**config.mk**
```make
export PLATFORM = asap7
export DESIGN_NAME = vga_sram_arbiter
export DESIGN_NICKNAME = d
export VERILOG_FILES = /design/src/rtl/vga_sram_pkg.sv /design/src/rtl/arb_sat_counter.sv /design/src/rtl/vga_sram_arbiter.sv
export SDC_FILE = /design/constraint.sdc
export NUM_CORES = 1
export LEC_CHECK = 0
export ABC_AREA = 1
export BUFFER_PORTS_ARGS = -buffer_cell BUFx2_ASAP7_75t_R
export CAP_MARGIN = 20
export CORE_MARGIN = 1
export CORE_UTILIZATION = 30
export CORNER = BC
export CTS_CLUSTER_DIAMETER = 25
export DETAILED_ROUTE_END_ITERATION = 8
export PLACE_DENSITY = 0.63
export SYNTH_ARGS = -nofsm -noshare
export SYNTH_HDL_FRONTEND = slang
export SYNTH_HIERARCHICAL = 1
export SYNTH_MINIMUM_KEEP_SIZE = 0
export SYNTH_SLANG_ARGS = --single-unit
export TNS_END_PERCENT = 100
```
**constraint.sdc**
```tcl
# times in ps, capacitances in fF
create_clock -name clk -period 280 [get_ports clk]
set_clock_uncertainty 10 [all_clocks]
set_input_delay 14 -clock clk [delete_from_list [all_inputs] [get_ports clk]]
set_output_delay 14 -clock clk [all_outputs]
set_load 0.5 [all_outputs]
```
**src/rtl/vga_sram_pkg.sv**
```systemverilog
// Shared types for the VGA/CPU SRAM arbiter.
// Latency: none (types, constants and a pure helper only).
// Backpressure: n/a.
package vga_sram_pkg;

  typedef enum logic [1:0] {ARB_IDLE, ARB_ISSUE, ARB_WAIT} arb_state_t;
  typedef enum logic {OWN_VGA, OWN_CPU} arb_owner_t;

  // Encoding of the VGA controller's active-display state.
  localparam logic [1:0] VGA_ACTIVE = 2'd2;

  // Turns a VGA controller state into the arbiter's vga_active input.
  function automatic logic is_vga_active(input logic [1:0] vga_state);
    return vga_state == VGA_ACTIVE;
  endfunction

endpackage

```
**src/rtl/arb_sat_counter.sv**
```systemverilog
// Saturating up-counter with synchronous clear; clear wins over increment.
// Latency: count updates one cycle after clr/inc.
// Backpressure: none; holds at MAX while inc stays high.
// Ports: clk, nrst (async active-low), clr, inc, count[W-1:0].
module arb_sat_counter #(
  parameter int MAX = 8,
  parameter int W   = $clog2(MAX + 1)
) (
  input  logic         clk,
  input  logic         nrst,
  input  logic         clr,
  input  logic         inc,
  output logic [W-1:0] count
);

  localparam logic [W-1:0] MAX_V = W'(MAX);

  always_ff @(posedge clk or negedge nrst) begin
    if (!nrst) begin
      count <= '0;
    end else if (clr) begin
      count <= '0;
    end else if (inc && (count != MAX_V)) begin
      count <= count + W'(1);
    end
  end

endmodule

```
**src/rtl/vga_sram_arbiter.sv**
```systemverilog
// Shares one SRAM port between the VGA fetcher and the CPU; one access at a time.
// Latency: request seen in IDLE at N -> strobe at N+1 -> ack at N+3 minimum; aborts after TIMEOUT WAIT cycles.
// Backpressure: requesters hold req until their one-cycle ack; sram_busy stretches WAIT.
// Ports: VGA req/ack (vga_read, vga_address, vga_data, vga_ack), CPU req/ack
// (cpu_read/write, address, wdata, byte_sel, cpu_rdata, cpu_ack), timeout_err,
// SRAM command side (sram_read/write strobes, address, wdata, byte_sel, rdata, busy).
module vga_sram_arbiter
  import vga_sram_pkg::*;
#(
  parameter int STARVE_LIMIT = 8,
  parameter int TIMEOUT      = 64
) (
  input  logic        clk,
  input  logic        nrst,
  input  logic        vga_active,
  input  logic        vga_read,
  input  logic [31:0] vga_address,
  output logic [31:0] vga_data,
  output logic        vga_ack,
  input  logic        cpu_read,
  input  logic        cpu_write,
  input  logic [31:0] cpu_address,
  input  logic [31:0] cpu_wdata,
  input  logic [3:0]  cpu_byte_sel,
  output logic [31:0] cpu_rdata,
  output logic        cpu_ack,
  output logic        timeout_err,
  output logic        sram_read,
  output logic        sram_write,
  output logic [31:0] sram_address,
  output logic [31:0] sram_wdata,
  output logic [3:0]  sram_byte_sel,
  input  logic [31:0] sram_rdata,
  input  logic        sram_busy
);

  localparam int STARVE_W = $clog2(STARVE_LIMIT + 1);
  localparam int WAIT_W   = $clog2(TIMEOUT);
  localparam logic [STARVE_W-1:0] STARVE_MAX = STARVE_W'(STARVE_LIMIT);
  localparam logic [WAIT_W-1:0]   WAIT_LAST  = WAIT_W'(TIMEOUT - 1);

  arb_state_t          state;
  arb_owner_t          owner;
  logic                is_write;
  logic [STARVE_W-1:0] starve_cnt;
  logic [WAIT_W-1:0]   wait_cnt;

  logic cpu_req;
  logic cpu_want;
  logic vga_want;
  logic starve_full;
  logic in_wait;
  logic grant_vga;
  logic grant_cpu;

  assign cpu_req     = cpu_read | cpu_write;
  // A requester being acked this cycle still shows its old request; mask it.
  assign cpu_want    = cpu_req & ~cpu_ack;
  assign vga_want    = vga_read & ~vga_ack;
  assign starve_full = (starve_cnt == STARVE_MAX);
  assign in_wait     = (state == ARB_WAIT);

  // During active display a masked (just-acked) VGA request still blocks the
  // CPU, so the CPU only gets in through the starvation limit. Outside active
  // display the mask lets VGA in on the CPU's ack cycle.
  always_comb begin
    grant_vga = 1'b0;
    grant_cpu = 1'b0;
    if (state == ARB_IDLE) begin
      if (vga_active) begin
        if (cpu_want && starve_full) begin
          grant_cpu = 1'b1;
        end else if (vga_read) begin
          grant_vga = vga_want;
        end else begin
          grant_cpu = cpu_want;
        end
      end else begin
        if (cpu_want) begin
          grant_cpu = 1'b1;
        end else begin
          grant_vga = vga_want;
        end
      end
    end
  end

  // Starvation counts VGA grants taken while the CPU is asking at all (raw
  // request), so a VGA grant on the CPU's own ack cycle also counts.
  arb_sat_counter #(.MAX(STARVE_LIMIT), .W(STARVE_W)) u_starve (
    .clk   (clk),
    .nrst  (nrst),
    .clr   (grant_cpu | ~cpu_req),
    .inc   (grant_vga & cpu_req),
    .count (starve_cnt)
  );

  // Zero on the first WAIT cycle; reaches TIMEOUT-1 on the last allowed one.
  arb_sat_counter #(.MAX(TIMEOUT - 1), .W(WAIT_W)) u_wait (
    .clk   (clk),
    .nrst  (nrst),
    .clr   (~in_wait),
    .inc   (in_wait),
    .count (wait_cnt)
  );

  always_ff @(posedge clk or negedge nrst) begin
    if (!nrst) begin
      state         <= ARB_IDLE;
      owner         <= OWN_VGA;
      is_write      <= 1'b0;
      sram_read     <= 1'b0;
      sram_write    <= 1'b0;
      sram_address  <= '0;
      sram_wdata    <= '0;
      sram_byte_sel <= '0;
      vga_ack       <= 1'b0;
      vga_data      <= '0;
      cpu_ack       <= 1'b0;
      cpu_rdata     <= '0;
      timeout_err   <= 1'b0;
    end else begin
      vga_ack     <= 1'b0;
      cpu_ack     <= 1'b0;
      timeout_err <= 1'b0;
      case (state)
        ARB_IDLE: begin
          if (grant_cpu) begin
            owner         <= OWN_CPU;
            is_write      <= cpu_write;
            sram_address  <= cpu_address;
            sram_wdata    <= cpu_wdata;
            sram_byte_sel <= cpu_byte_sel;
            sram_read     <= ~cpu_write;   // read+write together is a write
            sram_write    <= cpu_write;
            state         <= ARB_ISSUE;
          end else if (grant_vga) begin
            owner         <= OWN_VGA;
            is_write      <= 1'b0;
            sram_address  <= vga_address;
            sram_wdata    <= '0;
            sram_byte_sel <= 4'hF;
            sram_read     <= 1'b1;
            sram_write    <= 1'b0;
            state         <= ARB_ISSUE;
          end
        end
        ARB_ISSUE: begin
          sram_read  <= 1'b0;
          sram_write <= 1'b0;
          state      <= ARB_WAIT;
        end
        ARB_WAIT: begin
          // Completion takes priority over the timeout on the same cycle.
          if (!sram_busy || (wait_cnt == WAIT_LAST)) begin
            state       <= ARB_IDLE;
            timeout_err <= sram_busy;
            if (owner == OWN_VGA) begin
              vga_ack  <= 1'b1;
              vga_data <= sram_busy ? 32'h0 : sram_rdata;
            end else begin
              cpu_ack <= 1'b1;
              if (sram_busy) begin
                cpu_rdata <= 32'h0;
              end else if (!is_write) begin
                cpu_rdata <= sram_rdata;
              end
            end
          end
        end
        default: state <= ARB_IDLE;
      endcase
    end
  end

endmodule
```
==> metrics.yaml, run 1 <==
holdCritPathClass: "primary input to register"
setup_violations: 0
ir_drop_uv: 9157
grt_pass1_wl_um: 5269
avgRoutedWirePerCell_um: 1.934
status: "completed"
die_w_um: 22.30
ioPinCount: 276
final-max-slew-violation-count: 0
cts_resized: 0
yosysSeqAreaShare_pct: 46.30
cts_max_level: 4
synthFlopType: "DFFASRHQNx1"
use_m3_pct: 16.39
path_max_fanout: 33
grtUsageTotal_pct: 8.304
viasPerCell: 5.933
critical_path_class: "register to register"
clkSlewWorstSetupHoldPaths_ps: 12
drt_iter0_drc: 284
async_flop_share_pct: 100.0
numPortBuffers: 275
cts_tree: "done"
cp-start-kind: "register"
grt_util_m2_pct: 18.10
worst_slew_pin_slew_ps: 150.2
ys_ff_latch: 151
clock_latency_ps: 63
hpwl_um: 2401
final_common_cell: "BUFx2"
ys.warnings.count: 34
antenna_cells: 0
wl_um: 4008
worstPathArrival_ps: 322
finalSetupTns_ps: 0
start_util_pct: 30.55
cts_sinks: 151
post-cts-setup-buffers: 0
timing.final.crit_share_pct: 97.96
grt_pass1_vias: 10116
mappedNetlistArea_sq_um: 123.6
die_area_sq_um: 497.2
hold_viol_final: 0
vias: 12293
layout-drive-gt1-share_pct: 50.88
max_cap_viol_count: 0
die_h_um: 22.30
ant_nets: 0
cts.path.max_buffers: 2
syn_avg_cell_area_sq_um: 0.1403
endpoint_kind: "register"
coreArea_sq_um: 404.6
fmax_mhz: 3646
power_density_nw_per_um2: 24740
top_usage_layer: "M2"
grt_max_degree: 63
power_leakage_nw: 99.17
min_period_ps: 274.3
drc: 0
grt-ovfl-total: 0
finalNetCount: 2050
synth_cell_types: 28
drtPass1Iterations: 4
relSlewSlack_pct: 53.06
post-route-util_pct: 50.09
fp-row-count: 74
synth_cells: 881
required_ps: 328
cts-root-buf: "BUFx4"
gp_congestion: 0.5706
syn2layout_area_growth_pct: 63.92
m4_usage_pct: 2.425
final_cell_mix: "894 x BUFx2, 226 x INVx1, 151 x DFFASRHQNx1, 151 x TIEHIx1, 110 x OAI21x1"
cts_buffers: 17
[report_power, final]
part	total, mW	switching, mW	internal, mW	leakage [nW]
clock	0.764	0.349	0.415	4.37
combinational	2.70	1.41	1.29	77.7
sequential	1.55	0.228	1.32	17.1
[worst paths after layout]
path / startpoint / end / slack, ps / depth (start not counted)
setup / recovery: u_starve/count[3]$_DFFE_PN0P_ / sram_address[21]$_DFFE_PN0P_ / 6 / 10
hold / removal: cpu_wdata[10] / sram_wdata[10]$_DFFE_PN0P_ / 3 / 7
setup reg to reg: u_starve/count[3]$_DFFE_PN0P_ / sram_address[21]$_DFFE_PN0P_ / 6 / 10
hold reg to reg: vga_data[4]$_DFFE_PN0P_ / vga_data[4]$_DFFE_PN0P_ / 28 / 1
max in group asynchronous: nrst / cpu_rdata[5]$_DFFE_PN0P_ / 153 / 7
min in group asynchronous: nrst / sram_address[3]$_DFFE_PN0P_ / 7 / 6
[critical path, cell delays in order, from the launching register on]
cell,delay (ps)
DFFASRHQNx1,50
INVx1,17
INVx1,11
NOR2x1,9
AOI21x1,14
OAI21x1,19
BUFx3,49
NAND3x1,30
OAI21x1,12
BUFx2,15
BUFx2,13
[cells in the mapped netlist (2+ instances only)]
cell type    count  area share [%]
OAI22x1         32             3.8
BUFx2           31             1.8
BUFx4f           6            0.57
INVx2            8            0.38
NAND3x1         66             8.6
DFFASRHQNx1    151              46
OR4x1           32             2.6
NAND2x2          6            0.71
INVx1          226             8.0
AOI22x1          4            0.47
AO21x1           3            0.21
AND2x4           2            0.24
OAI21x1        110              10
XOR2x2           2            0.26
NOR2x2           5            0.59
BUFx3           18             1.3
NAND2x1         48             3.4
AND3x1           2            0.14
TIEHIx1          3            0.11
NOR2x1          76             5.4
AOI21x1         43             4.1
[cells by family (layout without fill, tap and decap cells)]
logic type / Yosys count / count (layout) / share of synthesized area, %
flops: 151 / 151 / 46.30
simple gates: 242 / 242 / 22.20
compound gates: 193 / 193 / 18.98
xor+xnor: 2 / 2 / 0.2595
buf+inv: 290 / 1185 / 12.16
other cells: 3 / 151 / 0.1061
[sequential cells by signal (all words and copies together), names as in the netlist]
| signal | count |
|---|---|
| vga_data | 32 |
| owner | 1 |
| u_wait/count | 6 |
| timeout_err | 1 |
| sram_address | 32 |
| cpu_ack | 1 |
| sram_byte_sel | 4 |
| sram_wdata | 32 |
| cpu_rdata | 32 |
| state | 2 |
| sram_read | 1 |
| sram_write | 1 |
| u_starve/count | 4 |
| is_write | 1 |
| vga_ack | 1 |
[area by class of cell]
class | instances | area (sq um)
inverters | 234 | 10.35
clock buffers | 22 | 4.039
clock inverters | 10 | 0.8456
flip-flops and latches | 151 | 57.24
multi-input cells | 437 | 51.22
fillers | 1708 | 201.9
well taps | 148 | 4.316
repair buffers | 919 | 68.03
tie cells | 151 | 6.605
[per-stage QoR]
stage          hold WS (ps)  cell area, sq um  power [mW]  instances  worst slack [ps]
2_1_floorplan        -12.90             130.1       2.993       1029             25.26
3_3_place_gp          10.86             152.7       3.623       1422             37.01
3_5_place_dp          10.56             152.7       3.642       1422             34.20
4_1_cts              -50.35             178.9       4.629       1746             19.78
5_1_grt             0.04374             202.6       5.181       2072            -7.319
6_report              2.743             202.6       5.014       2072             5.715
[layer usage]
layer | vias to the layer above | share of wire, % | wire length [um]
M1 | 4634 | - | -
M2 | 6556 | 33 | 1311
M3 | 871 | 51 | 2064
M4 | 232 | 9.6 | 385
M5 | 0 | 6.2 | 247
M6 | 0 | 0 | 0
M7 | - | 0 | 0
[timing repair]
| item | CTS | global route |
|---|---|---|
| endpoints found under the setup margin | 0 | 0 |
| hold buffers | 292 | 326 |
| hold endpoints to repair | 294 | 121 |
Note: power is estimated with default switching activity, not from simulation.
==> run 2, diff against run 1 <==
SYNTH_HIERARCHICAL = not set   (was 1)
SYNTH_MINIMUM_KEEP_SIZE = not set   (was 0)
==> metrics.yaml, run 2 <==
die_area_sq_um: 476.5  # -4.2%
synth_top_cells_by_count: "192 x INVx1, 151 x DFFASRHQNx1, 72 x NOR2x1, 71 x AOI21x1, 71 x OAI21x1"
final_common_cell: "BUFx2"
timing.final.crit_share_pct: 99.79  # +1.8 points
syn_avg_cell_area_sq_um: 0.1458  # +3.9%
yosys.area_share.simple_pct: 21.12  # -1.1 points
design_area_sq_um: 193.9  # -4.3%
cts.path.max_buffers: 2  # unchanged
grt_pass1_wl_um: 5064  # -3.9%
ys.warnings.count: 1  # -97%
grt-ovfl-total: 0  # unchanged
ant_nets: 0  # unchanged
fin_ws_ps: 0.5821  # -5.133 ps
coreArea_sq_um: 389.5  # -3.7%
final-max-slew-violation-count: 0  # unchanged
placed_cells: 1358  # -4.5%
grtUsageTotal_pct: 8.410  # +0.11 points
grt_pass1_vias: 9985  # -1.3%
multi_input_area_sq_um: 48.54  # -5.2%
die_w_um: 21.83  # -2.1%
wl_um: 3577  # -11%
clkSlewWorstSetupHoldPaths_ps: 14  # +2 ps
antenna_cells: 0  # unchanged
pre_cts_ws_ps: 43.91  # +9.714 ps
fp-row-count: 73  # -1.4%
yosysSeqAreaShare_pct: 48.53  # +2.2 points
mappedNetlistArea_sq_um: 118.0  # -4.6%
synth_cells: 809  # -8.2%
hold_viol_final: 0  # unchanged
final_cell_mix: "834 x BUFx2, 192 x INVx1, 151 x DFFASRHQNx1, 151 x TIEHIx1, 72 x NOR2x1"
critical_path_class: "register to register"
finalPower_mw: 4.983  # -0.60%
synth_compound_area_share_pct: 19.48  # +0.50 points
path_max_fanout: 47  # +42%
syn2layout_area_growth_pct: 64.36
async_flop_share_pct: 100.0  # unchanged
vias: 11258  # -8.4%
finalNetCount: 1929  # -5.9%
max_cap_viol_count: 0  # unchanged
holdCritPathClass: "primary input to register"
rr_startpoint: "state[0]$_DFFE_PN0P_"
instances_no_fill: 1949  # -5.9%
worst_slew_pin_slew_ps: 153.0  # +2.828 ps
avgRoutedWirePerCell_um: 1.835  # -5.1%
hp-start: "sram_rdata[17]"
yosys.area.top_type_share_pct: 48.53  # +2.2 points
cts_resized: 0  # unchanged
synth_cell_types: 24  # -14%
ioPinCount: 276  # unchanged
clock_latency_ps: 65  # about the same
rr_worst_depth: 8  # -2
required_ps: 320  # -9 ps
ys_ff_latch: 151  # unchanged
reg2reg_setup_slack_ps: 0.6  # -5 ps
netlist_top_cells_area: "DFFASRHQNx1 49%, INVx1 7.1%, AOI21x1 7.0%"
hpwl_um: 2189  # -8.9%
cts_sinks: 151  # unchanged
cp-start-kind: "register"
worstPathArrival_ps: 319  # -3 ps
yosysMostFrequentCell: "INVx1"
cts-root-buf: "BUFx4"
seq_area_sq_um: 57.24  # unchanged
ir_drop_uv: 7171  # -22%
numPortBuffers: 275  # unchanged
layout-drive-gt1-share_pct: 52.14  # +1.3 points
min_period_ps: 279.4  # +5.133 ps
n_fill_cell: 1829  # +7.1%
r2r_end: "sram_wdata[21]$_DFFE_PN0P_"
gp_congestion: 0.5474  # -4.1%
viasPerCell: 5.776  # -2.6%
drc: 0  # unchanged
drtPass1Iterations: 4  # unchanged
min_path_cells: 7  # unchanged
synth_fa_ha_area_share_pct: 0  # unchanged
synth-xor-area-share_pct: 0.5439  # +0.28 points
relSlewSlack_pct: 52.18  # -0.88 points
drt_iter0_drc: 224  # -21%
min_to: "cpu_rdata[17]$_DFFE_PN0P_"
status: "completed"
endpoint_kind: "register"
setup_violations: 0  # unchanged
grt_max_degree: 48  # -24%
die_h_um: 21.83  # -2.1%
yosys.area.top_type: "DFFASRHQNx1"
start_util_pct: 30.28  # -0.28 points
fmax_mhz: 3579  # -1.8%
synth_comb_area_leader: "simple AND/OR/NAND/NOR gates"
synthFlopType: "DFFASRHQNx1"
hold_slack_ps: 4.116  # +1.373 ps
power_leakage_nw: 92.32  # -6.9%
cts_buffers: 17  # unchanged
placed_area_sq_um: 147.8  # -3.2%
cts_tree: "done"
power_density_nw_per_um2: 25700  # +3.9%
cts_max_level: 4  # unchanged
==> run 2: cell type report <==
class | count | area share, %
clock buffer | 23 | 2.346
inverter | 194 | 4.392
tie | 151 | 3.407
timing repair buffer | 858 | 32.72
tap | 146 | 2.196
sequential | 151 | 29.53
clock inverter | 9 | 0.3760
multi-input combinational | 417 | 25.04
==> run 2: critical path, cell delays in order, from the launching register on <==
cell	delay [ps]
DFFASRHQNx1	52
AND2x2	23
NAND2x1	7
INVx1	8
OAI21x1	19
BUFx6f	32
BUFx3	43
OAI22x1	15
BUFx2	17
==> run 2: kinds of logic (layout without fill, tap and decap cells) <==
family / Yosys count / count (layout)
other cells: 1 / 151
flops: 151 / 151
xor+xnor: 4 / 4
compound gates: 189 / 189
simple gates: 224 / 224
buf+inv: 240 / 1084
==> run 2: stage by stage <==
stage          TNS [ps]  util (%)
2_1_floorplan         0         -
3_3_place_gp          0     37.95
3_5_place_dp          0     37.95
4_1_cts               0     44.57
5_1_grt          -1.270     49.77
6_report              0     49.77
==> run 2: timing repair <==
action,4_1_cts,5_1_grt
hold buffers,281,278
setup buffers,0,0
endpoints found under the setup margin,0,0
endpoints found under the hold margin,184,144
==> run 2: where the power goes <==
group	internal [mW]	switching, mW
clock	0.472	0.344
sequential	1.31	0.215
combinational	1.32	1.32
==> run 2: worst max-delay path by stage <==
stage,from,end,slack [ps],cells past startpoint
2_1_floorplan,u_wait.count[0]$_DFFE_PN0P_,vga_data[0]$_DFFE_PN0P_,61,9
3_3_place_gp,state[0]$_DFFE_PN0P_,sram_wdata[28]$_DFFE_PN0P_,46,7
3_5_place_dp,state[0]$_DFFE_PN0P_,sram_wdata[27]$_DFFE_PN0P_,44,7
4_1_cts,state[0]$_DFFE_PN0P_,sram_wdata[30]$_DFFE_PN0P_,19,8
5_1_grt,state[0]$_DFFE_PN0P_,sram_wdata[29]$_DFFE_PN0P_,-0.5,8
6_report,state[0]$_DFFE_PN0P_,sram_wdata[21]$_DFFE_PN0P_,0.6,8
==> run 2: per-layer routing <==
metal / global-route usage (%) / routed length, um / vias to the layer above
M6: 0 / 0 / 0
M5: 3.730 / 206 / 0
M4: 2.373 / 290 / 225
M1: - / - / 4307
M2: 16.86 / 1177 / 6044
M7: 0 / 0 / -
M3: 18.04 / 1902 / 682
